[src/rtl/muldiv_unit_pkg.sv]
// Shared types and constants for the iterative RV32M multiply/divide unit.
package muldiv_unit_pkg;

  localparam int unsigned DEF_XLEN = 32;
  localparam int unsigned LATENCY  = DEF_XLEN + 1;

  typedef enum logic [2:0] {
    OpMul    = 3'b000,
    OpMulh   = 3'b001,
    OpMulhsu = 3'b010,
    OpMulhu  = 3'b011,
    OpDiv    = 3'b100,
    OpDivu   = 3'b101,
    OpRem    = 3'b110,
    OpRemu   = 3'b111
  } op_e;

  typedef enum logic [1:0] {
    StIdle,
    StCalc,
    StFix
  } state_e;

  function automatic logic a_is_signed(input op_e op);
    return (op != OpMulhu) && (op != OpDivu) && (op != OpRemu);
  endfunction

  function automatic logic b_is_signed(input op_e op);
    return a_is_signed(op) && (op != OpMulhsu);
  endfunction

endpackage

[src/rtl/muldiv_unit_if.sv]
// Request/response bundle between the control path and the multiply/divide unit.
interface muldiv_unit_if #(
  parameter int unsigned XLEN = 32
);
  logic            start;
  logic            flush;
  logic [2:0]      op;
  logic [XLEN-1:0] a;
  logic [XLEN-1:0] b;
  logic [4:0]      rd_in;
  logic            busy;
  logic            done;
  logic [XLEN-1:0] result;
  logic [4:0]      rd_out;

  modport master (
    output start, flush, op, a, b, rd_in,
    input  busy, done, result, rd_out
  );

  modport slave (
    input  start, flush, op, a, b, rd_in,
    output busy, done, result, rd_out
  );
endinterface

[src/rtl/muldiv_unit.sv]
// Iterative RV32M multiply/divide: shift-add multiply and restoring divide sharing one
// 2*XLEN accumulator, fixed XLEN+1 cycle latency from acceptance to done.
module muldiv_unit
  import muldiv_unit_pkg::*;
#(
  parameter int unsigned XLEN  = DEF_XLEN,
  parameter int unsigned CNT_W = $clog2(XLEN)
) (
  input logic          clk,
  input logic          rst_n,
  muldiv_unit_if.slave bus
);

  state_e            r_state;
  logic [CNT_W-1:0]  r_cnt;
  op_e               r_op;
  logic [4:0]        r_rd;
  logic              r_neg;
  logic              r_rem_neg;
  logic [XLEN-1:0]   r_b;
  logic [2*XLEN-1:0] r_acc;
  logic              r_done;
  logic [XLEN-1:0]   r_result;
  logic [4:0]        r_rd_out;

  op_e               w_op;
  logic              w_a_neg;
  logic              w_b_neg;
  logic [XLEN-1:0]   w_a_mag;
  logic [XLEN-1:0]   w_b_mag;
  logic [XLEN-1:0]   w_hi;
  logic [XLEN-1:0]   w_lo;
  logic [XLEN:0]     w_add_a;
  logic [XLEN:0]     w_add_b;
  logic [XLEN+1:0]   w_sum;
  logic              w_ge;
  logic [2*XLEN-1:0] w_acc_next;
  logic [2*XLEN-1:0] w_prod;
  logic [XLEN-1:0]   w_fix;

  assign w_op    = op_e'(bus.op);
  assign w_a_neg = a_is_signed(w_op) & bus.a[XLEN-1];
  assign w_b_neg = b_is_signed(w_op) & bus.b[XLEN-1];
  assign w_a_mag = w_a_neg ? -bus.a : bus.a;
  assign w_b_mag = w_b_neg ? -bus.b : bus.b;

  assign w_hi = r_acc[2*XLEN-1:XLEN];
  assign w_lo = r_acc[XLEN-1:0];

  // One adder serves both algorithms: add for multiply, subtract (with borrow) for divide.
  always_comb begin
    w_add_a    = '0;
    w_add_b    = '0;
    w_sum      = '0;
    w_ge       = 1'b0;
    w_acc_next = r_acc;
    if (r_op[2]) begin
      w_add_a    = {w_hi, w_lo[XLEN-1]};
      w_add_b    = {1'b0, r_b};
      w_sum      = {1'b0, w_add_a} - {1'b0, w_add_b};
      w_ge       = ~w_sum[XLEN+1];
      w_acc_next = {(w_ge ? w_sum[XLEN-1:0] : w_add_a[XLEN-1:0]), w_lo[XLEN-2:0], w_ge};
    end else begin
      w_add_a    = {1'b0, w_hi};
      w_add_b    = w_lo[0] ? {1'b0, r_b} : '0;
      w_sum      = {1'b0, w_add_a} + {1'b0, w_add_b};
      w_acc_next = {w_sum[XLEN:0], w_lo[XLEN-1:1]};
    end
  end

  assign w_prod = r_neg ? -r_acc : r_acc;

  always_comb begin
    w_fix = '0;
    unique case (r_op)
      OpMul:                     w_fix = w_prod[XLEN-1:0];
      OpMulh, OpMulhsu, OpMulhu: w_fix = w_prod[2*XLEN-1:XLEN];
      OpDiv, OpDivu:             w_fix = r_neg ? -w_lo : w_lo;
      OpRem, OpRemu:             w_fix = r_rem_neg ? -w_hi : w_hi;
      default:                   w_fix = '0;
    endcase
  end

  always_ff @(posedge clk or negedge rst_n) begin
    if (!rst_n) begin
      r_state   <= StIdle;
      r_cnt     <= '0;
      r_op      <= OpMul;
      r_rd      <= '0;
      r_neg     <= 1'b0;
      r_rem_neg <= 1'b0;
      r_b       <= '0;
      r_acc     <= '0;
      r_done    <= 1'b0;
      r_result  <= '0;
      r_rd_out  <= '0;
    end else begin
      r_done <= 1'b0;
      if (bus.flush) begin
        r_state <= StIdle;
      end else begin
        unique case (r_state)
          StIdle: begin
            if (bus.start) begin
              r_op      <= w_op;
              r_rd      <= bus.rd_in;
              // b == 0 keeps the raw all-ones quotient / dividend remainder unsigned-correct.
              r_neg     <= (w_a_neg ^ w_b_neg) & (|bus.b);
              r_rem_neg <= w_a_neg;
              r_b       <= w_b_mag;
              r_acc     <= {{XLEN{1'b0}}, w_a_mag};
              r_cnt     <= '0;
              r_state   <= StCalc;
            end
          end
          StCalc: begin
            r_acc <= w_acc_next;
            r_cnt <= r_cnt + 1'b1;
            if (r_cnt == CNT_W'(XLEN - 1)) begin
              r_state <= StFix;
            end
          end
          StFix: begin
            r_result <= w_fix;
            r_rd_out <= r_rd;
            r_done   <= 1'b1;
            r_state  <= StIdle;
          end
          default: r_state <= StIdle;
        endcase
      end
    end
  end

  assign bus.busy   = (r_state != StIdle);
  assign bus.done   = r_done;
  assign bus.result = r_result;
  assign bus.rd_out = r_rd_out;

endmodule
[src/flat_wrapper.sv]
// flat-port wrapper written by rule: the top's interface ports become plain ports
module muldiv_unit_flat import muldiv_unit_pkg::*;
#(
  parameter int unsigned XLEN  = DEF_XLEN,
  parameter int unsigned CNT_W = $clog2(XLEN)
)
  (clk, rst_n, bus_start, bus_flush, bus_op, bus_a, bus_b, bus_rd_in, bus_busy, bus_done, bus_result, bus_rd_out);
  muldiv_unit_if #(.XLEN(XLEN)) bus_i ();
  input logic clk;
  input logic rst_n;
  input wire logic [$bits(bus_i.start)-1:0] bus_start;
  input wire logic [$bits(bus_i.flush)-1:0] bus_flush;
  input wire logic [$bits(bus_i.op)-1:0] bus_op;
  input wire logic [$bits(bus_i.a)-1:0] bus_a;
  input wire logic [$bits(bus_i.b)-1:0] bus_b;
  input wire logic [$bits(bus_i.rd_in)-1:0] bus_rd_in;
  output wire logic [$bits(bus_i.busy)-1:0] bus_busy;
  output wire logic [$bits(bus_i.done)-1:0] bus_done;
  output wire logic [$bits(bus_i.result)-1:0] bus_result;
  output wire logic [$bits(bus_i.rd_out)-1:0] bus_rd_out;
  assign bus_i.start = bus_start;
  assign bus_i.flush = bus_flush;
  assign bus_i.op = bus_op;
  assign bus_i.a = bus_a;
  assign bus_i.b = bus_b;
  assign bus_i.rd_in = bus_rd_in;
  assign bus_busy = bus_i.busy;
  assign bus_done = bus_i.done;
  assign bus_result = bus_i.result;
  assign bus_rd_out = bus_i.rd_out;
  muldiv_unit #(.XLEN(XLEN), .CNT_W(CNT_W)) u_core (.clk(clk), .rst_n(rst_n), .bus(bus_i));
endmodule
[config.mk]
export PLATFORM = asap7
export DESIGN_NAME = muldiv_unit_flat
export DESIGN_NICKNAME = d
export VERILOG_FILES = /design/src/rtl/muldiv_unit_pkg.sv /design/src/rtl/muldiv_unit_if.sv /design/src/rtl/muldiv_unit.sv /design/src/flat_wrapper.sv
export SDC_FILE = /design/constraint.sdc
export NUM_CORES = 1
export LEC_CHECK = 0
export ABC_AREA = 1
export BUFFER_PORTS_ARGS = -buffer_cell BUFx4_ASAP7_75t_R
export CAP_MARGIN = 25
export CORE_UTILIZATION = 45
export CORNER = BC
export CTS_CLUSTER_DIAMETER = 10
export DETAILED_ROUTE_END_ITERATION = 8
export GPL_ROUTABILITY_DRIVEN = 0
export HOLD_SLACK_MARGIN = 12.0
export PLACE_DENSITY = 0.67
export SYNTH_ARGS = -nofsm -noshare
export SYNTH_HDL_FRONTEND = slang
export SYNTH_SLANG_ARGS = --single-unit
[constraint.sdc]
# times in ps, capacitances in fF
create_clock -name clk -period 350 [get_ports clk]
set_input_delay 52.5 -clock clk [delete_from_list [all_inputs] [get_ports clk]]
set_output_delay 52.5 -clock clk [all_outputs]
set_load 1 [all_outputs]
==> impl_metrics.ini, run 1 <==
[run_status]
outcome = complete, no violations

[logic_synthesis]
synth-main-ff-cell = DFFASRHQNx1
synthTopCellsByCount = NOR2x1 (338), INVx1 (325), AO21x1 (274)
synth_adder_area_share_pct = 0.227
synth_comb_area_leader = compound AO/OA/AOI/OAI gates
synth.distinct_cells = 48
ys_ff_latch = 151
yosys.area.top_type = DFFASRHQNx1
ys_async_sr_fraction_pct = 100
synth_compound_area_share_pct = 31.7
netlist_instances = 2618
yosysWarnings = 1
synth_top_cells_by_area = DFFASRHQNx1 (19%), NOR2x1 (10%), OAI21x1 (9.8%), AOI21x1 (8.4%), AO21x1 (8.1%)
synthXorXnorAreaFrac_pct = 8.70
synth_simple_gate_area_share_pct = 30.3
synth_top_area_share_pct = 19.4
yosysSeqAreaShare_pct = 19.4
syn_area_um2 = 296
synth_most_common_cell = NOR2x1
avgSynthCellArea_um2 = 0.113

[detailed_routing]
drc_errors = 0
drt_iter0_markers = 400
detail_route.first_pass.iterations = 4
num_vias = 23855
finalWirelength_mm = 8.12
via_per_inst = 7.64
wl_per_cell_um = 2.60
antenna_left = 0

[pwr]
intPower_mw = 3.35
power_density_nw_per_um2 = 20900
p_total_mw = 6.80
swShare_pct = 50.8
power_frac_comb_pct = 70.2
vdd_ir_drop_max_uv = 7280
power.share.clock_pct = 12.2
power_leakage_nw = 192
switching_power_mw = 3.45
p_seq_share_pct = 17.6

[job]
maxCapViolCount = 0

[worst_setup_path]
crit_path_start_kind = register
crit_fanout = 18
crit_arrival_ps = 395
required_ps = 403
end_kind = register
critical_path_class = register to register

[die]
die_area_um2 = 763
fp.dieW_um = 27.6
dieHeight_um = 27.6
row_count = 94
io_pins = 115
initial_core_util_pct = 45.5
design.core.area_um2 = 650

[cts]
cts.sinks = 151
cts_buffers = 17
root_buffer = BUFx8
clock_latency_ps = 71
cts.path.max_buffers = 2
post-cts-setup-buffer-count = 0
htree_levels = 4
clkTransAtPathRegs_ps = 12
cts_tree = done

[global_routing]
grt_first_pass_wirelength_mm = 12.2
grt.total_usage_pct = 12.8
grt_max_degree = 70
grt_pass1_vias = 21244
overflow = 0

[sta]
setup_slack_ps = 7.30
tightest_slew_ps = 190
hold_viol = 0
timing.setup.tns_ps = 0
clock_skew_ps = 13.8
fin_crit_ps = 343
fmax_mhz = 2920
setup_violations = 0
max_slew_margin_pct = 40.6
hold_ws_ps = 15.8
min_period_over_period_pct = 97.9
slew_violations = 0
rsz0062_at_grt = false

[placed_design]
placed_cells = 3057
io_buffers = 114
post-place-ws_ps = 35.9
dpl_cell_area_um2 = 315
place_hpwl_mm = 6.63

[final_layout]
nNetsFinal = 2951
finalInstanceArea_um2 = 325
drive_gt1_share_pct = 24.4
final_util_pct = 50.1
diodes = 0
syn_to_final_growth_pct = 10.0
instances_no_fill = 3122

[min_path]
hp-class = input pin to register
-- worst paths after layout --
kind / startpoint / to / slack [ps] / cells past startpoint
setup / recovery: u_core.r_acc[0]$_DFFE_PN0P_ / u_core.r_acc[55]$_DFFE_PN0P_ / 7 / 15
hold / removal: bus_op[0] / u_core.r_op[0]$_DFFE_PN0P_ / 16 / 3
setup reg to reg: u_core.r_acc[0]$_DFFE_PN0P_ / u_core.r_acc[55]$_DFFE_PN0P_ / 7 / 15
hold reg to reg: u_core.r_cnt[1]$_DFFE_PN0P_ / u_core.r_cnt[1]$_DFFE_PN0P_ / 40 / 1
max in group asynchronous: rst_n / u_core.r_b[24]$_DFFE_PN0P_ / 239 / 4
min in group asynchronous: rst_n / u_core.bus.result[6]$_DFFE_PN0P_ / 23 / 3
-- registers in the layout, indices dropped and copies added, names as in the netlist --
| signal | flops |
|---|---|
| u_core.bus.done | 1 |
| u_core.bus.rd_out | 5 |
| u_core.bus.result | 32 |
| u_core.r_acc | 64 |
| u_core.r_b | 32 |
| u_core.r_cnt | 5 |
| u_core.r_neg | 1 |
| u_core.r_op | 3 |
| u_core.r_rd | 5 |
| u_core.r_rem_neg | 1 |
| u_core.r_state | 2 |
-- power groups by stage --
stage	clock network, mW	logic, mW	registers (mW)
6_report	0.831	4.77	1.20
2_1_floorplan	0	4.17	1.04
5_1_grt	0.862	4.93	1.21
3_5_place_dp	0	4.71	1.21
4_1_cts	0.835	4.73	1.19
3_3_place_gp	0	4.68	1.20
-- cell type report --
| type | instances | area (µm²) |
|---|---|---|
| Tap cell | 236 | 6.88 |
| Inverter | 350 | 15.8 |
| Timing Repair Buffer | 226 | 21.5 |
| Multi-Input combinational cell | 1976 | 210 |
| Tie cell | 151 | 6.60 |
| Sequential cell | 151 | 57.2 |
| Clock buffer | 18 | 5.38 |
| Fill cell | 3468 | 324 |
| Clock inverter | 14 | 2.23 |
-- worst max-delay path, stage by stage (launching register included) --
cell         delay (ps)
DFFASRHQNx1          70
BUFx6f               29
NOR2x1               19
XOR2x2               30
NAND2x1              14
INVx1                13
NAND2x1              20
NOR2x1               17
INVx1                11
NOR2x1                9
NAND2x1              17
INVx2                11
OAI21x1              12
AOI21x1               9
AOI21x1              14
OAI21x1               8
-- cells in the final DEF (no fill, tap or decap), types with 16 or more instances in the layout --
cell type    instances
AND2x2             137
AND3x1              86
AO21x1             274
AOI21x1            212
AOI22x1             20
BUFx16f             16
BUFx2               34
BUFx3               70
BUFx4              114
DFFASRHQNx1        151
INVx1              324
INVx2               19
NAND2x1            242
NAND3x1             39
NOR2x1             338
OA21x2              62
OAI21x1            249
TIEHIx1            151
XNOR2x2             21
XOR2x2             135
-- metal layers --
metal / GRT usage [%] / wire [µm] / up-vias
M5: 2.47 / 190 / 2
M1: - / - / 8893
M3: 26.2 / 4020 / 1641
M4: 3.89 / 949 / 151
M6: 0 / 0 / 0
M2: 29.7 / 2960 / 13168
M7: 0 / 0 / -
-- kinds of logic after synthesis --
kind of cell,Yosys count
adders and majority gates,4
DFF,151
xor gates and xnor gates,160
AOI/OAI and AO/OA,861
buffers and inverters,490
other,1
and+or+nand+nor,951
-- what timing repair did --
| item | 4_1_cts | 5_1_grt |
|---|---|---|
| hold endpoints to repair | 48 | 10 |
| hold buffers | 22 | 11 |
| resized for setup | 0 | 0 |
No activity file was read; power rests on OpenSTA's default activity.
==> inputs of run 2 (changes only) <==
--- a/config.mk
+++ b/config.mk
@@ -8,6 +8,7 @@
 export ABC_AREA = 1
 export BUFFER_PORTS_ARGS = -buffer_cell BUFx4_ASAP7_75t_R
 export CAP_MARGIN = 25
+export CORE_MARGIN = 1.5
 export CORE_UTILIZATION = 45
 export CORNER = BC
 export CTS_CLUSTER_DIAMETER = 10
@@ -15,6 +16,7 @@
 export GPL_ROUTABILITY_DRIVEN = 0
 export HOLD_SLACK_MARGIN = 12.0
 export PLACE_DENSITY = 0.67
+export RECOVER_POWER = 25
 export SYNTH_ARGS = -nofsm -noshare
 export SYNTH_HDL_FRONTEND = slang
 export SYNTH_SLANG_ARGS = --single-unit
==> run 2 against run 1 <==
  * First-iteration DRC count shrank 12%
  * Largest power group unchanged
  * Critical path depth down 1
  * Sequential share of layout area decreased by 0.10 points
  * Cell area is 0.59% higher
  * Sequential power barely moved
  * Core utilization rose by 0.29 points
  * Non-clock buffer count up 14
  * Worst hold slack worse by 2.8 ps
  * Via count about the same
  * Die area up 7.4%
  * Critical endpoint is now u_core.r_acc[50]$_DFFE_PN0P_
  * Combinational power about the same
==> impl_metrics.ini, run 2 (synthesis results as in run 1) <==
[global_routing]
grt_first_pass_wirelength_mm = 12.2
grt.total_usage_pct = 11.8
grt_pass1_vias = 21278
grt_max_degree = 68
overflow = 0

[worst_setup_path]
worst_path_most_repeated_cell = NOR2x1
reg2reg_depth = 14
crit_path_max_incr_delay_ps = 70
crit_arrival_ps = 381
required_ps = 393
critical_path_class = register to register
crit_path_start_kind = register
cp_slowest_cell = DFFASRHQNx1
path_cells = BUFx6f, NOR2x1, XOR2x2, INVx1, NAND2x1, NOR2x1, AND2x2, OAI21x1, INVx1, NOR2x1, AND2x2, NOR2x1, OAI21x1, NAND2x1
crit_fanout = 15
end_kind = register

[cts]
ctsResizeCount = 0
post-cts-setup-buffer-count = 0
cts_buffers = 17
clock_latency_ps = 75
cts_tree = done
root_buffer = BUFx8
cts.sinks = 151
cts.path.max_buffers = 2
htree_levels = 4
hold_buffers = 25
clkTransAtPathRegs_ps = 12

[pwr]
power.share.clock_pct = 12.6
swShare_pct = 50.7
vdd_ir_drop_max_uv = 6040
power_frac_comb_pct = 70.0
p_seq_share_pct = 17.5
switching_power_mw = 3.47
power_density_nw_per_um2 = 20900
power_leakage_nw = 194
intPower_mw = 3.36
p_total_mw = 6.83

[sta]
tightest_slew_ps = 198
min_period_over_period_pct = 96.7
rsz0062_at_grt = false
timing.setup.tns_ps = 0
fin_crit_ps = 338
hold_viol = 0
slew_violations = 0
fmax_mhz = 2950
setup_violations = 0
clock_skew_ps = 19.6
max_slew_margin_pct = 38.1

[final_layout]
largest_reg_flops = 64
top_register = u_core.r_acc
drive_gt1_share_pct = 24.8
layout_common_cells = NOR2x1 (338), INVx1 (324), AO21x1 (274)
final_common_cell = NOR2x1
nNetsFinal = 2965
diodes = 0
syn_to_final_growth_pct = 10.7
instances_no_fill = 3136

[die]
dieHeight_um = 28.6
io_pins = 115
initial_core_util_pct = 45.5
fp.dieW_um = 28.6
die_area_um2 = 820
row_count = 94
design.core.area_um2 = 650

[placed_design]
io_buffers = 114
place_hpwl_mm = 6.70
placed_cells = 3064

[min_path]
hold_depth = 4
hp-class = input pin to register

[job]
maxCapViolCount = 0

[run_status]
outcome = complete, no violations

[detailed_routing]
wl_m3_mm = 4.03
antenna_left = 0
drc_errors = 0
dr_wl_m4_um = 918
detail_route.first_pass.iterations = 4
via_per_inst = 7.60
finalWirelength_mm = 8.16
wl_per_cell_um = 2.60
drt-m2-wl_mm = 3.01
num_vias = 23849
drt_iter0_markers = 352
## run 2: stage by stage
step | utilization [%] | instance area, µm² | worst slack (ps) | hold WS [ps]
2_1_floorplan | - | 302 | 58.9 | 35.6
3_3_place_gp | 48.6 | 316 | 41.5 | 39.7
3_5_place_dp | 48.6 | 316 | 36.6 | 41.8
4_1_cts | 50.2 | 326 | 26.3 | 12.1
5_1_grt | 50.4 | 327 | 6.96 | 12.2
6_report | 50.4 | 327 | 11.5 | 13.0
## run 2: layout make-up
class                      count  area (µm²)
inverter                     350        15.8
tie                          151        6.60
fill                        3575         322
multi-input combinational   1976         210
clock buffer                  18        5.48
timing repair buffer         240        22.5
sequential                   151        57.2
tap                          236        6.88
clock inverter                14        3.03
## run 2: layer usage
metal | part of all wire, % | GRT usage [%]
M3 | 49 | 24.1
M6 | 0 | 0
M4 | 11 | 3.37
M5 | 2.5 | 2.45
M2 | 37 | 27.6
M7 | 0 | 0
## run 2: worst paths after layout
path	start	end	slack, ps
hold reg to reg	u_core.r_cnt[1]$_DFFE_PN0P_	u_core.r_cnt[1]$_DFFE_PN0P_	42
hold / removal	bus_a[11]	u_core.r_acc[11]$_DFFE_PN0P_	13
setup / recovery	u_core.r_acc[0]$_DFFE_PN0P_	u_core.r_acc[50]$_DFFE_PN0P_	12
setup reg to reg	u_core.r_acc[0]$_DFFE_PN0P_	u_core.r_acc[50]$_DFFE_PN0P_	12
max in group asynchronous	rst_n	u_core.r_b[29]$_DFFE_PN0P_	208
min in group asynchronous	rst_n	u_core.r_acc[0]$_DFFE_PN0P_	18
## run 2: worst max-delay path, delay by kind of cell, from the launching register on
family | cells | cell delay, ps
DFF | 1 | 70
and+or+nand+nor | 8 | 128
buffers and inverters | 3 | 55
AOI/OAI and AO/OA | 2 | 19
xor gates and xnor gates | 1 | 27
## run 2: power by group through the flow
stage	Clock [mW]	Sequential, mW	Combinational [mW]
after detailed placement	0	1.20	4.73
after global placement	0	1.20	4.69
after CTS	0.861	1.19	4.74
final	0.858	1.19	4.78
after floorplan	0	1.04	4.17
after global routing	0.887	1.21	4.95
==> inputs of run 3 (changes only) <==
--- a/config.mk
+++ b/config.mk
@@ -17,6 +17,7 @@
 export HOLD_SLACK_MARGIN = 12.0
 export PLACE_DENSITY = 0.67
 export RECOVER_POWER = 25
+export SETUP_SLACK_MARGIN = 50.0
 export SYNTH_ARGS = -nofsm -noshare
 export SYNTH_HDL_FRONTEND = slang
 export SYNTH_SLANG_ARGS = --single-unit
==> run 3 against run 2 <==
  * Via count up 3.6%
  * Setup slack gained 30 ps
  * Cell count grew 3.9%
  * Critical path type unchanged
  * Critical endpoint is now u_core.r_acc[59]$_DFFE_PN0P_
  * Largest power group unchanged
==> impl_metrics.ini, run 3 (synthesis results as in run 1) <==
[worst_setup_path]
worst_path_most_repeated_cell = NOR2x1
path_cells = BUFx6f, BUFx4f, NOR2x1, XOR2x2, BUFx6f, NAND2x1, NOR2x1, INVx1, NOR2x1, AND2x2, OAI21x1, AO21x1, AOI21x1, OAI21x1, NAND2x1
worstReg2RegStart = u_core.r_acc[0]$_DFFE_PN0P_
critPathTopFamily = simple AND/OR/NAND/NOR gates
crit_fanout = 7
cp_slowest_cell = DFFASRHQNx1
crit_arrival_ps = 352
crit_path_max_incr_delay_ps = 42
crit_path_start_kind = register
critical_path_class = register to register
r2r-end = u_core.r_acc[59]$_DFFE_PN0P_
crit_buf_inv = 4
r2r_setup_slack_ps = 42
required_ps = 393
end_kind = register
reg2reg_depth = 15

[detailed_routing]
antenna_left = 0
drc_errors = 0
via_per_inst = 7.58
drt-m2-wl_mm = 3.01
finalWirelength_mm = 8.42
detail_route.first_pass.iterations = 4
wl_m3_mm = 4.20
num_vias = 24704
wl_per_cell_um = 2.58
drt_iter0_markers = 330
dr_wl_m4_um = 994

[cts]
cts_tree = done
cts.path.max_buffers = 2
cts_buffers = 17
cts.sinks = 151
clock_latency_ps = 77
root_buffer = BUFx8
clkTransAtPathRegs_ps = 12
htree_levels = 4

[global_routing]
overflow = 0
grt_max_degree = 68
grt.total_usage_pct = 11.9
grt_first_pass_wirelength_mm = 12.3
grt_pass1_vias = 21435

[sta]
hold_viol = 0
hold_ws_ps = 10.3
rsz0062_at_grt = true
min_period_over_period_pct = 88.1
fin_crit_ps = 308
clock_skew_ps = 22.0
setup_violations = 0
max_slew_margin_pct = 37.4
fmax_mhz = 3240
tightest_slew_ps = 200
timing.setup.tns_ps = 0
slew_violations = 0

[min_path]
hp-class = input pin to register
hold_start = bus_a[11]
hold_path_end = u_core.r_acc[11]$_DFFE_PN0P_
hold_depth = 4

[placed_design]
dpl_cell_area_um2 = 316
io_buffers = 114
place_hpwl_mm = 6.70

[die]
dieHeight_um = 28.6
die_area_um2 = 820
io_pins = 115
row_count = 94
fp.dieW_um = 28.6
design.core.area_um2 = 650
initial_core_util_pct = 45.5

[final_layout]
final_common_cell = INVx1
nFillCells = 3559
layout_common_cells = INVx1 (314), NOR2x1 (309), AO21x1 (273)
largest_reg_flops = 64
diodes = 0
nNetsFinal = 3087
drive_gt1_share_pct = 29.6
syn_to_final_growth_pct = 15.8
top_register = u_core.r_acc
finalInstanceArea_um2 = 342

[pwr]
power_leakage_nw = 209
vdd_ir_drop_max_uv = 6330
p_total_mw = 7.21
power_density_nw_per_um2 = 21100

[run_status]
outcome = complete, no violations

[job]
maxCapViolCount = 0
-- run 3: worst max path at each step --
stage | slack (ps) | end | from | cells after the start
floorplan | 59 | u_core.r_acc[45]$_DFFE_PN0P_ | u_core.r_acc[0]$_DFFE_PN0P_ | 14
global placement | 41 | u_core.r_acc[59]$_DFFE_PN0P_ | u_core.r_acc[0]$_DFFE_PN0P_ | 13
detailed placement | 37 | u_core.r_acc[59]$_DFFE_PN0P_ | u_core.r_acc[0]$_DFFE_PN0P_ | 13
CTS | 47 | u_core.r_acc[59]$_DFFE_PN0P_ | u_core.r_acc[0]$_DFFE_PN0P_ | 14
global route | 41 | u_core.r_acc[59]$_DFFE_PN0P_ | u_core.r_acc[0]$_DFFE_PN0P_ | 15
finish | 42 | u_core.r_acc[59]$_DFFE_PN0P_ | u_core.r_acc[0]$_DFFE_PN0P_ | 15
-- run 3: tightest hold or removal path, delay by kind of cell --
kind / cells / cell delay, ps
buffers and inverters: 1 / 16
AOI/OAI and AO/OA: 3 / 31
-- run 3: per-stage QoR --
step	setup slack [ps]	utilization, %	instances
4_1_cts	46.9	50.6	3148
6_report	41.5	52.7	3258
3_5_place_dp	36.6	48.6	3064
2_1_floorplan	58.9	-	2768
3_3_place_gp	41.5	48.6	3064
5_1_grt	40.5	52.7	3258
-- run 3: layer usage --
metal  global-route usage [%]  share of wire [%]  vias up
M1                          -                  -     9163
M2                       27.7                 36    13526
M3                       24.3                 50     1817
M4                       3.39                 12      190
M5                       2.44                2.3        6
M6                      0.171               0.15        2
M7                          0                  0        -
-- run 3: layout make-up --
| type | instances | area, µm² | share of cell area, % |
|---|---|---|---|
| Multi-Input combinational cell | 1976 | 213 | 62.1 |
| Sequential cell | 151 | 57.2 | 16.7 |
| Timing Repair Buffer | 362 | 34.5 | 10.1 |
| Inverter | 350 | 16.0 | 4.68 |
| Tap cell | 236 | 6.88 | 2.01 |
| Tie cell | 151 | 6.60 | 1.93 |
| Clock buffer | 18 | 5.48 | 1.60 |
| Clock inverter | 14 | 3.03 | 0.886 |
-- run 3: where the power goes --
| part | total, mW | switching (mW) | internal [mW] |
|---|---|---|---|
| registers | 1.14 | 0.262 | 0.878 |
| logic | 5.21 | 2.98 | 2.23 |
| clock network | 0.862 | 0.368 | 0.494 |
-- run 3: repair_timing --
item | 4_1_cts | 5_1_grt
gates cloned | 0 | 2
gates resized for setup | 2 | 73
hold endpoints to repair | 45 | 15
setup buffers | 27 | 93
endpoints found under the setup margin | 32 | 43
pin swaps | 2 | 55
hold buffers | 25 | 15
